$ cat config.mk
export PLATFORM = ihp-sg13g2
export DESIGN_NAME = ov7670_pixel_capture
export DESIGN_NICKNAME = d
export VERILOG_FILES = /design/src/rtl/ov7670_pixel_capture.sv
export SDC_FILE = /design/constraint.sdc
export NUM_CORES = 1
export LEC_CHECK = 0
export BUFFER_PORTS_ARGS = -buffer_cell sg13g2_buf_2
export CAP_MARGIN = 10
export CORE_MARGIN = 17
export CORE_UTILIZATION = 50
export DETAILED_ROUTE_END_ITERATION = 10
export PLACE_DENSITY_LB_ADDON = 0.1
export SETUP_SLACK_MARGIN = 0.5
export SYNTH_ARGS = -nofsm -noshare
export SYNTH_HDL_FRONTEND = slang
export SYNTH_SLANG_ARGS = --single-unit
$ cat constraint.sdc
create_clock -name i_PCLK -period 1.7 [get_ports i_PCLK]
set_clock_uncertainty 0.1 [all_clocks]
set_input_delay 0.085 -clock i_PCLK [delete_from_list [all_inputs] [get_ports i_PCLK]]
set_output_delay 0.085 -clock i_PCLK [all_outputs]
set_load 0.01 [all_outputs]
$ cat src/rtl/ov7670_pixel_capture.sv
// ----------------------------------------------------------------------------
// ov7670_pixel_capture
//
// Pixel-capture stage sitting directly behind the OV7670 camera pins, clocked
// by the camera pixel clock. It samples the byte bus under HREF/VSYNC framing.
// Each pair of consecutive bytes becomes one RGB565 pixel. The pixel leaves
// with a one-cycle valid strobe and its X/Y coordinates. The block also
// produces frame-boundary and error pulses for the frame-buffer writer.
//
// Parameters:
//   H_ACTIVE       active pixels per line (max 1023)
//   V_ACTIVE       active lines per frame (max 511)
//
// Ports:
//   i_PCLK         camera pixel clock, all logic on the rising edge
//   i_Rst          asynchronous active-high reset
//   i_VSYNC        camera VSYNC, high during vertical blanking
//   i_HREF         camera HREF, high while active line bytes are on the bus
//   i_Data[7:0]    camera data bus
//   o_Pixel[15:0]  RGB565 pixel, {first byte, second byte}
//   o_Valid        one-cycle strobe qualifying o_Pixel/o_X/o_Y
//   o_X[9:0]       column of the current pixel
//   o_Y[8:0]       row of the current pixel
//   o_Frame_Start  one-cycle pulse when an active frame begins
//   o_Frame_Done   one-cycle pulse once V_ACTIVE complete lines are captured
//   o_Line_Err     one-cycle pulse on a malformed line (wrong byte count)
//   o_Frame_Err    one-cycle pulse when VSYNC ends a frame early
//
// Build option:
//   OV7670_CAPTURE_DECIMATE_EN  when defined, the block decimates 2x. Only
//                               even columns of even rows are emitted, with
//                               coordinates halved. Error and frame pulses
//                               still use the full-resolution counts.
// ----------------------------------------------------------------------------
module ov7670_pixel_capture #(
    parameter int H_ACTIVE = 640,
    parameter int V_ACTIVE = 480
) (
    input  logic        i_PCLK,
    input  logic        i_Rst,
    input  logic        i_VSYNC,
    input  logic        i_HREF,
    input  logic [7:0]  i_Data,
    output logic [15:0] o_Pixel,
    output logic        o_Valid,
    output logic [9:0]  o_X,
    output logic [8:0]  o_Y,
    output logic        o_Frame_Start,
    output logic        o_Frame_Done,
    output logic        o_Line_Err,
    output logic        o_Frame_Err
);

    localparam logic [9:0] H_LIM = 10'(H_ACTIVE);
    localparam logic [8:0] V_LIM = 9'(V_ACTIVE);

    typedef enum logic [1:0] {
        ST_SYNC   = 2'd0,
        ST_VBLANK = 2'd1,
        ST_ACTIVE = 2'd2
    } state_t;

    // Registered copies of the pins plus one-cycle-delayed copies for edges
    logic       r_VS;
    logic       r_HREF;
    logic [7:0] r_Data;
    logic       r_VS_d;
    logic       r_HREF_d;

    state_t     state_r;
    state_t     state_s;

    logic [9:0] x_r;
    logic [9:0] x_s;
    logic [8:0] y_r;
    logic [8:0] y_s;
    logic       phase_r;
    logic       phase_s;
    logic [7:0] hi_r;
    logic [7:0] hi_s;
    logic       line_active_r;
    logic       line_active_s;
    logic       overflow_r;
    logic       overflow_s;

    logic        capture_s;
    logic        valid_s;
    logic [15:0] pixel_s;
    logic [9:0]  ox_s;
    logic [8:0]  oy_s;
    logic        fs_s;
    logic        fd_s;
    logic        le_s;
    logic        fe_s;

    logic        vs_rise_s;
    logic        vs_fall_s;
    logic        href_rise_s;
    logic        href_fall_s;

    logic        emit_ok_s;
    logic [9:0]  x_map_s;
    logic [8:0]  y_map_s;

    assign vs_rise_s   = r_VS & ~r_VS_d;
    assign vs_fall_s   = ~r_VS & r_VS_d;
    assign href_rise_s = r_HREF & ~r_HREF_d;
    assign href_fall_s = ~r_HREF & r_HREF_d;

`ifdef OV7670_CAPTURE_DECIMATE_EN
    // Keep only even columns of even rows; coordinates are halved.
    assign emit_ok_s = ~x_r[0] & ~y_r[0];
    assign x_map_s   = {1'b0, x_r[9:1]};
    assign y_map_s   = {1'b0, y_r[8:1]};
`else
    assign emit_ok_s = 1'b1;
    assign x_map_s   = x_r;
    assign y_map_s   = y_r;
`endif

    // Input stage: sample pins once and keep delayed copies for edge detection
    always_ff @(posedge i_PCLK or posedge i_Rst) begin
        if (i_Rst) begin
            r_VS     <= 1'b0;
            r_HREF   <= 1'b0;
            r_Data   <= 8'h00;
            r_VS_d   <= 1'b0;
            r_HREF_d <= 1'b0;
        end else begin
            r_VS     <= i_VSYNC;
            r_HREF   <= i_HREF;
            r_Data   <= i_Data;
            r_VS_d   <= r_VS;
            r_HREF_d <= r_HREF;
        end
    end

    // Frame state register
    always_ff @(posedge i_PCLK or posedge i_Rst) begin
        if (i_Rst) begin
            state_r <= ST_SYNC;
        end else begin
            state_r <= state_s;
        end
    end

    // Next-state logic. SYNC waits for VSYNC high so that a frame already in
    // progress at reset is never captured partially.
    always_comb begin
        state_s = state_r;
        case (state_r)
            ST_SYNC: begin
                if (r_VS) begin
                    state_s = ST_VBLANK;
                end else begin
                    state_s = ST_SYNC;
                end
            end
            ST_VBLANK: begin
                if (vs_fall_s) begin
                    state_s = ST_ACTIVE;
                end else begin
                    state_s = ST_VBLANK;
                end
            end
            ST_ACTIVE: begin
                if (vs_rise_s) begin
                    state_s = ST_VBLANK;
                end else begin
                    state_s = ST_ACTIVE;
                end
            end
            default: begin
                state_s = ST_SYNC;
            end
        endcase
    end

    // Output/datapath logic: line byte pairing, counters and pulse generation
    always_comb begin
        x_s           = x_r;
        y_s           = y_r;
        phase_s       = phase_r;
        hi_s          = hi_r;
        line_active_s = line_active_r;
        overflow_s    = overflow_r;
        capture_s     = 1'b0;
        valid_s       = 1'b0;
        pixel_s       = o_Pixel;
        ox_s          = o_X;
        oy_s          = o_Y;
        fs_s          = 1'b0;
        fd_s          = 1'b0;
        le_s          = 1'b0;
        fe_s          = 1'b0;
        case (state_r)
            ST_ACTIVE: begin
                if (vs_rise_s) begin
                    // VSYNC ends the frame. A line still in progress is dropped
                    // without a line error.
                    fe_s          = (y_r < V_LIM);
                    line_active_s = 1'b0;
                    x_s           = 10'd0;
                    phase_s       = 1'b0;
                    overflow_s    = 1'b0;
                end else if (r_HREF) begin
                    // A line is only captured if its HREF rise was seen while
                    // in range. Lines already complete for the frame are ignored.
                    capture_s     = href_rise_s ? (y_r < V_LIM) : line_active_r;
                    line_active_s = capture_s;
                    if (capture_s) begin
                        if (!phase_r) begin
                            hi_s    = r_Data;
                            phase_s = 1'b1;
                        end else begin
                            phase_s = 1'b0;
                            if (x_r < H_LIM) begin
                                x_s = x_r + 10'd1;
                                if (emit_ok_s) begin
                                    valid_s = 1'b1;
                                    pixel_s = {hi_r, r_Data};
                                    ox_s    = x_map_s;
                                    oy_s    = y_map_s;
                                end else begin
                                    valid_s = 1'b0;
                                end
                            end else begin
                                // Extra pixels past the line width are dropped
                                // and the line is marked bad.
                                overflow_s = 1'b1;
                            end
                        end
                    end else begin
                        phase_s = phase_r;
                    end
                end else begin
                    if (href_fall_s && line_active_r) begin
                        le_s = (x_r != H_LIM) || phase_r || overflow_r;
                        y_s  = y_r + 9'd1;
                        fd_s = ((y_r + 9'd1) == V_LIM);
                    end else begin
                        y_s = y_r;
                    end
                    // HREF low: the line state is cleared so that the next
                    // HREF rise starts at phase 0, column 0.
                    line_active_s = 1'b0;
                    x_s           = 10'd0;
                    phase_s       = 1'b0;
                    overflow_s    = 1'b0;
                end
            end
            ST_VBLANK: begin
                if (vs_fall_s) begin
                    fs_s = 1'b1;
                    y_s  = 9'd0;
                end else begin
                    y_s = y_r;
                end
                line_active_s = 1'b0;
                x_s           = 10'd0;
                phase_s       = 1'b0;
                overflow_s    = 1'b0;
            end
            default: begin
                line_active_s = 1'b0;
                x_s           = 10'd0;
                phase_s       = 1'b0;
                overflow_s    = 1'b0;
            end
        endcase
    end

    // Datapath state and registered outputs
    always_ff @(posedge i_PCLK or posedge i_Rst) begin
        if (i_Rst) begin
            x_r           <= 10'd0;
            y_r           <= 9'd0;
            phase_r       <= 1'b0;
            hi_r          <= 8'h00;
            line_active_r <= 1'b0;
            overflow_r    <= 1'b0;
            o_Pixel       <= 16'h0000;
            o_Valid       <= 1'b0;
            o_X           <= 10'd0;
            o_Y           <= 9'd0;
            o_Frame_Start <= 1'b0;
            o_Frame_Done  <= 1'b0;
            o_Line_Err    <= 1'b0;
            o_Frame_Err   <= 1'b0;
        end else begin
            x_r           <= x_s;
            y_r           <= y_s;
            phase_r       <= phase_s;
            hi_r          <= hi_s;
            line_active_r <= line_active_s;
            overflow_r    <= overflow_s;
            o_Pixel       <= pixel_s;
            o_Valid       <= valid_s;
            o_X           <= ox_s;
            o_Y           <= oy_s;
            o_Frame_Start <= fs_s;
            o_Frame_Done  <= fd_s;
            o_Line_Err    <= le_s;
            o_Frame_Err   <= fe_s;
        end
    end

endmodule

$ cat ihp-sg13g2_excerpts/config.mk
# From ihp-sg13g2/config.mk (excerpt)
# A value set with ?= is a default, which the design's own settings replace.
export DONT_USE_CELLS += \
sg13g2_lgcp_1 \
sg13g2_sighold \
sg13g2_slgcp_1 \
sg13g2_dfrbp_2
export IO_PLACER_V ?= Metal2
export IO_PLACER_H ?= Metal3
export MIN_ROUTING_LAYER    ?= Metal2
export MAX_ROUTING_LAYER    ?= Metal5
$ cat ihp-sg13g2_excerpts/tech.lef
# From ihp-sg13g2/lef/sg13g2_tech.lef (excerpt)
LAYER Metal2
  TYPE ROUTING ;
  DIRECTION VERTICAL ;
  PITCH 0.48 ;
  WIDTH 0.20 ;
END Metal2
LAYER Metal3
  TYPE ROUTING ;
  DIRECTION HORIZONTAL ;
  PITCH 0.42 ;
  WIDTH 0.20 ;
END Metal3
LAYER Metal4
  TYPE ROUTING ;
  DIRECTION VERTICAL ;
  PITCH 0.48 ;
  WIDTH 0.20 ;
END Metal4
LAYER Metal5
  TYPE ROUTING ;
  DIRECTION HORIZONTAL ;
  PITCH 0.42 ;
  WIDTH 0.20 ;
END Metal5
# From ihp-sg13g2/lef/sg13g2_stdcell.lef (excerpt)
SITE CoreSite
  CLASS CORE ;
  SIZE 0.48 BY 3.78 ;
END CoreSite
$ cat ihp-sg13g2_excerpts/setRC.tcl
# From ihp-sg13g2/setRC.tcl (excerpt)
# kohm/um and pF/um, for estimates until the routed wires are extracted.
set_layer_rc -layer Metal2 -resistance 2.53519E-03 -capacitance 1.69121E-04
set_layer_rc -layer Metal3 -resistance 1.54329E-03 -capacitance 1.82832E-04
set_layer_rc -layer Metal4 -resistance 6.31424E-04 -capacitance 1.66454E-04
set_layer_rc -layer Metal5 -resistance 6.84051E-04 -capacitance 8.57431E-05
set_wire_rc -signal -resistance 2.07259E-03 -capacitance 1.73072E-04
set_wire_rc -clock -resistance 2.48603E-03 -capacitance 1.44812E-04
$ cat ihp-sg13g2_excerpts/cells.lib
/* Parts of the Liberty data used for synthesis and timing (excerpt, values as in the source). It
   holds, for a selection of cell families, the type with the most instances after synthesis. Some
   cells of the worst setup path after synthesis are included. Delay tables are given for some arcs
   of that path, cut to the rows and columns near its slews and loads. Further tables are examples,
   with their first few index points only. Other cells, attributes and tables are omitted. */
/* ihp-sg13g2/lib/sg13g2_stdcell_typ_1p20V_25C.lib */
library (sg13g2_stdcell_typ_1p20V_25C) {
  delay_model : table_lookup;
  capacitive_load_unit (1,pf);
  leakage_power_unit : "1pW";
  time_unit : "1ns";
  voltage_unit : "1V";
  nom_temperature : 25;
  nom_voltage : 1.2;
  operating_conditions (sg13g2_stdcell_typ_1p20V_25C) {
    process : 1;
    temperature : 25;
    voltage : 1.2;
  }
  lu_table_template (TIMING_DELAY_7x7ds1) {
    variable_1 : input_net_transition;
    variable_2 : total_output_net_capacitance;
  }
  power_lut_template (passive_POWER_7x1ds1) {
    variable_1 : input_transition_time;
  }
  cell (sg13g2_a21oi_1) {
    area : 9.072;
    cell_leakage_power : 114.477;
    pin (Y) {
      direction : "output";
      function : "!((A1*A2)+B1)";
      timing () {
        related_pin : "A2";
        timing_sense : negative_unate;
        timing_type : combinational;
        cell_fall (TIMING_DELAY_7x7ds1) {
          index_1 ("0.0186, 0.0966");
          index_2 ("0.001, 0.0234");
          values ( \
            "0.0437264, 0.138243", \
            "0.0725252, 0.175583" \
          );
        }
      }
    }
    pin (A1) {
      direction : "input";
      capacitance : 0.00301392;
    }
    pin (A2) {
      direction : "input";
      capacitance : 0.00304949;
    }
    pin (B1) {
      direction : "input";
      capacitance : 0.00287829;
    }
  }
  cell (sg13g2_and4_1) {
    area : 14.5152;
    pin (X) {
      direction : "output";
      function : "(A*B*C*D)";
      timing () {
        related_pin : "C";
        timing_sense : positive_unate;
        timing_type : combinational;
        cell_rise (TIMING_DELAY_7x7ds1) {
          index_1 ("0.0186, 0.0966");
          index_2 ("0.001, 0.0234");
          values ( \
            "0.135677, 0.218892", \
            "0.163985, 0.247489" \
          );
        }
      }
    }
    pin (A) {
      direction : "input";
      capacitance : 0.00236977;
    }
    pin (B) {
      direction : "input";
      capacitance : 0.00249579;
    }
    pin (C) {
      direction : "input";
      capacitance : 0.00249119;
    }
    pin (D) {
      direction : "input";
      capacitance : 0.00249915;
    }
  }
  cell (sg13g2_buf_4) {
    area : 14.5152;
    pin (X) {
      direction : "output";
      function : "A";
      timing () {
        related_pin : "A";
        timing_sense : positive_unate;
        timing_type : combinational;
        cell_rise (TIMING_DELAY_7x7ds1) {
          index_1 ("0.0186, 0.0966");
          index_2 ("0.001, 0.0936");
          values ( \
            "0.0708627, 0.146472", \
            "0.112562, 0.189354" \
          );
        }
      }
    }
    pin (A) {
      direction : "input";
      capacitance : 0.00370215;
    }
  }
  cell (sg13g2_dfrbpq_1) {
    area : 48.9888;
    cell_leakage_power : 510.516;
    pin (Q) {
      direction : "output";
      function : "IQ";
      timing () {
        related_pin : "CLK";
        timing_sense : non_unate;
        timing_type : rising_edge;
        cell_rise (TIMING_DELAY_7x7ds1) {
          index_1 ("0.0186, 0.0966");
          index_2 ("0.001, 0.0234, 0.039");
          values ( \
            "0.156312, 0.221556, 0.264872", \
            "0.193883, 0.259702, 0.303134" \
          );
        }
      }
    }
    pin (CLK) {
      direction : "input";
      capacitance : 0.00276968;
      internal_power () {
        rise_power (passive_POWER_7x1ds1) {
          index_1 ("0.0186, 0.0966");
          values ( \
            "0.0110468, 0.0106605" \
          );
        }
      }
    }
    pin (D) {
      direction : "input";
      capacitance : 0.00141962;
    }
    pin (RESET_B) {
      direction : "input";
      capacitance : 0.00508666;
    }
    ff (IQ,IQN) {
      clear : "RESET_B'";
      clocked_on : "CLK";
      next_state : "D";
    }
  }
  cell (sg13g2_inv_1) {
    area : 5.4432;
    cell_leakage_power : 63.0032;
    pin (Y) {
      direction : "output";
      function : "!(A)";
    }
    pin (A) {
      direction : "input";
      capacitance : 0.00286745;
    }
  }
  cell (sg13g2_mux2_1) {
    area : 18.144;
    cell_leakage_power : 246.339;
    pin (X) {
      direction : "output";
      function : "(!S*A0)+(S*A1)";
    }
    pin (A0) {
      direction : "input";
      capacitance : 0.00278055;
    }
    pin (A1) {
      direction : "input";
      capacitance : 0.00288461;
    }
    pin (S) {
      direction : "input";
      capacitance : 0.00505031;
    }
  }
  cell (sg13g2_nand4_1) {
    area : 10.8864;
    pin (Y) {
      direction : "output";
      function : "!(A*B*C*D)";
      timing () {
        related_pin : "C";
        timing_sense : negative_unate;
        timing_type : combinational;
        cell_rise (TIMING_DELAY_7x7ds1) {
          index_1 ("0.0186, 0.0966, 0.174");
          index_2 ("0.001, 0.0234");
          values ( \
            "0.0334166, 0.0978735", \
            "0.06469, 0.141592", \
            "0.0828102, 0.177369" \
          );
        }
      }
    }
    pin (A) {
      direction : "input";
      capacitance : 0.00287103;
    }
    pin (B) {
      direction : "input";
      capacitance : 0.00301034;
    }
    pin (C) {
      direction : "input";
      capacitance : 0.00302907;
    }
    pin (D) {
      direction : "input";
      capacitance : 0.00299934;
    }
  }
  cell (sg13g2_o21ai_1) {
    area : 9.072;
    cell_leakage_power : 126.64;
    pin (Y) {
      direction : "output";
      function : "!((A1+A2)*B1)";
    }
    pin (A1) {
      direction : "input";
      capacitance : 0.00337155;
    }
    pin (A2) {
      direction : "input";
      capacitance : 0.0033406;
    }
    pin (B1) {
      direction : "input";
      capacitance : 0.00320963;
    }
  }
}
### Cells and area after synthesis, for the excerpt's cell types

Instances and area:

| cell | count | total area (µm²) |
|---|---|---|
| dfrbpq_1 | 84 | 4115.1 |
| mux2_1 | 50 | 907.2 |
| o21ai_1 | 15 | 136.1 |
| inv_1 | 15 | 81.6 |
| a21oi_1 | 13 | 117.9 |
| nand4_1 | 7 | 76.2 |
| and4_1 | 2 | 29.0 |
| buf_4 | 1 | 14.5 |
| types not in the excerpt (17) | 82 | 896.3 |
| all cells | 269 | 6374.0 |

### Slew, load and delay along the worst setup path after synthesis

OpenSTA, ideal clock, no wires.

| start of the path | value |
|---|---|
| path type | register to register |
| clock arrival at the launching flip-flop | 0.0000 ns |

Arcs:

| cell | pins | edges | slew at the input (ns) | load capacitance (pF) | arc delay (ns) | arrival at the output (ns) |
|---|---|---|---|---|---|---|
| dfrbpq_1 | CLK -> Q | rise -> rise | 0.0000 | 0.0172 | 0.1943 | 0.1943 |
| and4_1 | C -> X | rise -> rise | 0.0792 | 0.0090 | 0.1874 | 0.3818 |
| a21oi_1 | A2 -> Y | rise -> fall | 0.0621 | 0.0083 | 0.0920 | 0.4737 |
| nand4_1 | C -> Y | fall -> rise | 0.0709 | 0.0039 | 0.0637 | 0.5374 |
| buf_4 | A -> X | rise -> rise | 0.0473 | 0.0826 | 0.1532 | 0.6906 |
| buf_16 | A -> X | rise -> rise | 0.0968 | 0.0510 | 0.1037 | 0.7943 |
| mux2_1 | S -> X | rise -> fall | 0.0300 | 0.0014 | 0.1448 | 0.9391 |

| at the end point | value |
|---|---|
| arrival time | 0.9391 ns |
| required time | 1.4780 ns |
| slack | 0.5390 ns |

==> out/results.tsv <==
metric	value	unit
wl_metal3	4.489	mm
cp-endpoint	o_Pixel[14]$_DFFE_PP0P_	
route.vias.total	2322	
start_kind	register	
slew_viol_final	0	
die_h	146.9	µm
rows	29	
grt_max_degree	17	
syn-cell-area	6374	µm²
setup_tns	0	ns
reg2reg_from	state_r[1]$_DFF_PP0_	
yosys_warnings	1	
fin_nets	407	
avgViaCountPerCell	5.733	
worstSetupPathType	reg2reg	
diodes	0	
tightest_slew	0.2259	ns
critical_path_required	1.81	ns
core	12310	µm²
stdcell_count	405	
antenna_found_initial	0	
cts_sinks	84	
gr-usage-all-layers	6.568	%
grt_pass1_vias	2428	
drt_first_pass_iters	4	
setup_violations	0	
worstPathArrival	1.35	ns
route.metal4.wl	244	µm
drt-metal2-wl	5.447	mm
irDropWorstVdd	0.004009	V
cap_viol_max_count	0	
syn_avg_cell_area	23.70	µm²
n_fill_cell	576	
clk_path_buf_depth	2	
rr_worst_depth	7	
grt_overflow	0	
num_tap_cells	0	
drive_gt1_share	27.16	%
critPathMaxFanout	6	
power_density	531.0	nW/µm²
hp-class	in2async	
worstSetupEndpointType	register	
grt_first_pass_wirelength	15.85	mm
r2r_slack	0.46	ns
drc_errors	0	
synth_cells	269	
drtIter0Drc	198	
regArea	4137	µm²
cts_tree	done	
fp.dieW	146.9	µm
finalHoldViolCount	0	
clk_latency	0.33	ns
rr_endpoint	o_Pixel[14]$_DFFE_PP0P_	
cts_buffers	17	
rsz0062_at_grt	yes	
violations	max-fanout violations	
gp_congestion	0.4711	
io_pins	52	
slew_headroom	90.99	%
multiInputGateArea	2030	µm²
clk_pin_slew_worst_paths	0.04	ns
wirelength	10.18	mm
start_util	51.77	%
leakage	0.3331	µW
dp_hpwl	6.997	mm
port_buffers	51	
ys_seq_elements	84	
period_share	72.81	%
cts_root_buf	buf_4	
dieArea	21580	µm²
setup.worst_path.start	state_r[1]$_DFF_PP0_	
placedCellCount	334	
ys_seq_area_share	64.56	%
wl_per_cell	25.14	µm
finalPower	4203	µW
drv_fanout	1	
ant_nets	0	
status	finished with violations	
clock.fmax	808.0	MHz
period_minus_slack	1.238	ns
h-tree-depth	4	
syn2layout_area_growth	24.20	%
ys_types	25	
synth_nets	281	
-- logic make-up after synthesis --
kind of cell | Yosys count | synth area share [%]
and+or+nand+nor | 78 | 12.15
muxes | 50 | 14.23
xor gates and xnor gates | 2 | 0.4555
DFF | 84 | 64.56
buffers and inverters | 27 | 4.611
AOI/OAI and AO/OA | 28 | 3.985
-- layer usage --
| metal | share of wire, % | GRT usage [%] |
|---|---|---|
| Metal5 | 0 | 0 |
| Metal4 | 2.4 | 0 |
| Metal3 | 44 | 10.71 |
| Metal2 | 54 | 16.19 |
-- layout make-up --
class	count	area share [%]
Clock buffer	17	4.951
Clock inverter	12	0.8251
Inverter	15	1.054
Multi-Input combinational cell	158	25.65
Sequential cell	84	52.26
Timing Repair Buffer	119	15.26
-- synthesized netlist by cell type --
cell | instances | share of area (%)
a21oi_1 | 13 | 1.9
and2_1 | 6 | 0.85
and3_1 | 2 | 0.40
and4_1 | 2 | 0.46
buf_1 | 6 | 0.68
buf_16 | 3 | 2.1
buf_2 | 2 | 0.28
buf_4 | 1 | 0.23
dfrbpq_1 | 84 | 65
inv_1 | 15 | 1.3
mux2_1 | 50 | 14
nand2_1 | 5 | 0.57
nand2b_1 | 2 | 0.28
nand3_1 | 11 | 1.6
nand3b_1 | 3 | 0.60
nand4_1 | 7 | 1.2
nor2_1 | 10 | 1.1
nor2b_1 | 7 | 1.0
nor2b_2 | 1 | 0.20
nor3_1 | 4 | 0.57
nor4_1 | 5 | 0.85
o21ai_1 | 15 | 2.1
or2_1 | 2 | 0.28
or3_1 | 11 | 2.2
xnor2_1 | 2 | 0.46
-- flip-flops by register name, indices dropped and copies added, names as in the netlist, 2 cells and up --
register and flops:
hi_r 8, o_Pixel 16, o_X 10, o_Y 9
r_Data 8, state_r 2, x_map_s 10, y_map_s 9
-- what timing repair did --
| item | CTS | global route |
|---|---|---|
| hold endpoints to repair | 10 | 0 |
| setup buffers | 18 | 14 |
| hold buffers | 10 | 0 |
| resized for setup | 18 | 31 |
| pin swaps | 4 | 8 |
| setup endpoints to repair | 49 | 61 |
-- how the worst min path moves through the flow --
stage,slack (ns),cells past startpoint,startpoint,to
final,0.04,3,i_Rst,r_Data[6]$_DFF_PP0_
after global routing,0.02,3,i_Rst,r_Data[6]$_DFF_PP0_
after CTS,0.03,3,i_Rst,r_Data[6]$_DFF_PP0_
after detailed placement,0.08,1,i_Data[6],r_Data[6]$_DFF_PP0_
after global placement,0.08,1,i_Data[4],r_Data[4]$_DFF_PP0_
after floorplan,0.02,0,i_Data[0],r_Data[0]$_DFF_PP0_
-- critical path, stage by stage, from the launching register on --
cell      delay [ns]
dfrbpq_2        0.19
nor2b_2         0.11
and3_1          0.13
nand4_1         0.15
buf_4           0.14
buf_2           0.09
buf_8           0.08
mux2_1          0.13
-- power breakdown --
part | total (µW) | internal, µW | switching (µW)
Combinational | 147 | 81.8 | 65.5
Sequential | 2820 | 2790 | 32.9
Clock | 1230 | 730 | 505
-- per-stage QoR --
step	hold slack, ns	instance area, µm²	worst slack [ns]	utilization (%)
finish	0.04465	7916	0.4623	64.29
global route	0.02472	7916	0.4008	64.29
CTS	0.03175	7648	0.4462	62.11
detailed placement	0.07595	6817	0.2472	55.36
global placement	0.07626	6817	0.3153	55.36
floorplan	0.01723	6376	0.5389	-
-- layout by cell type, fill, tap and decap left out --
cell type and count:
dfrbpq_1 72, buf_2 58, mux2_1 49, buf_1 41
inv_1 26, buf_8 21, o21ai_1 15, a21oi_1 12
dfrbpq_2 12, or3_1 11, nand3_1 11, nor2_1 10
dlygate4sd3_1 10, nand4_1 7, nor2b_1 6, and2_1 6
buf_4 5, nand2_1 4, nand3b_1 3, nor3_2 3
nor4_1 3, nor2b_2 2, and3_1 2, xnor2_1 2
or2_1 2, nor4_2 2, and4_1 1, mux2_2 1
and4_2 1, nand2b_2 1, a21oi_2 1, nand2_2 1
nand2b_1 1, nor3_1 1, inv_2 1, buf_16 1
(Power assumes the default switching activity.)
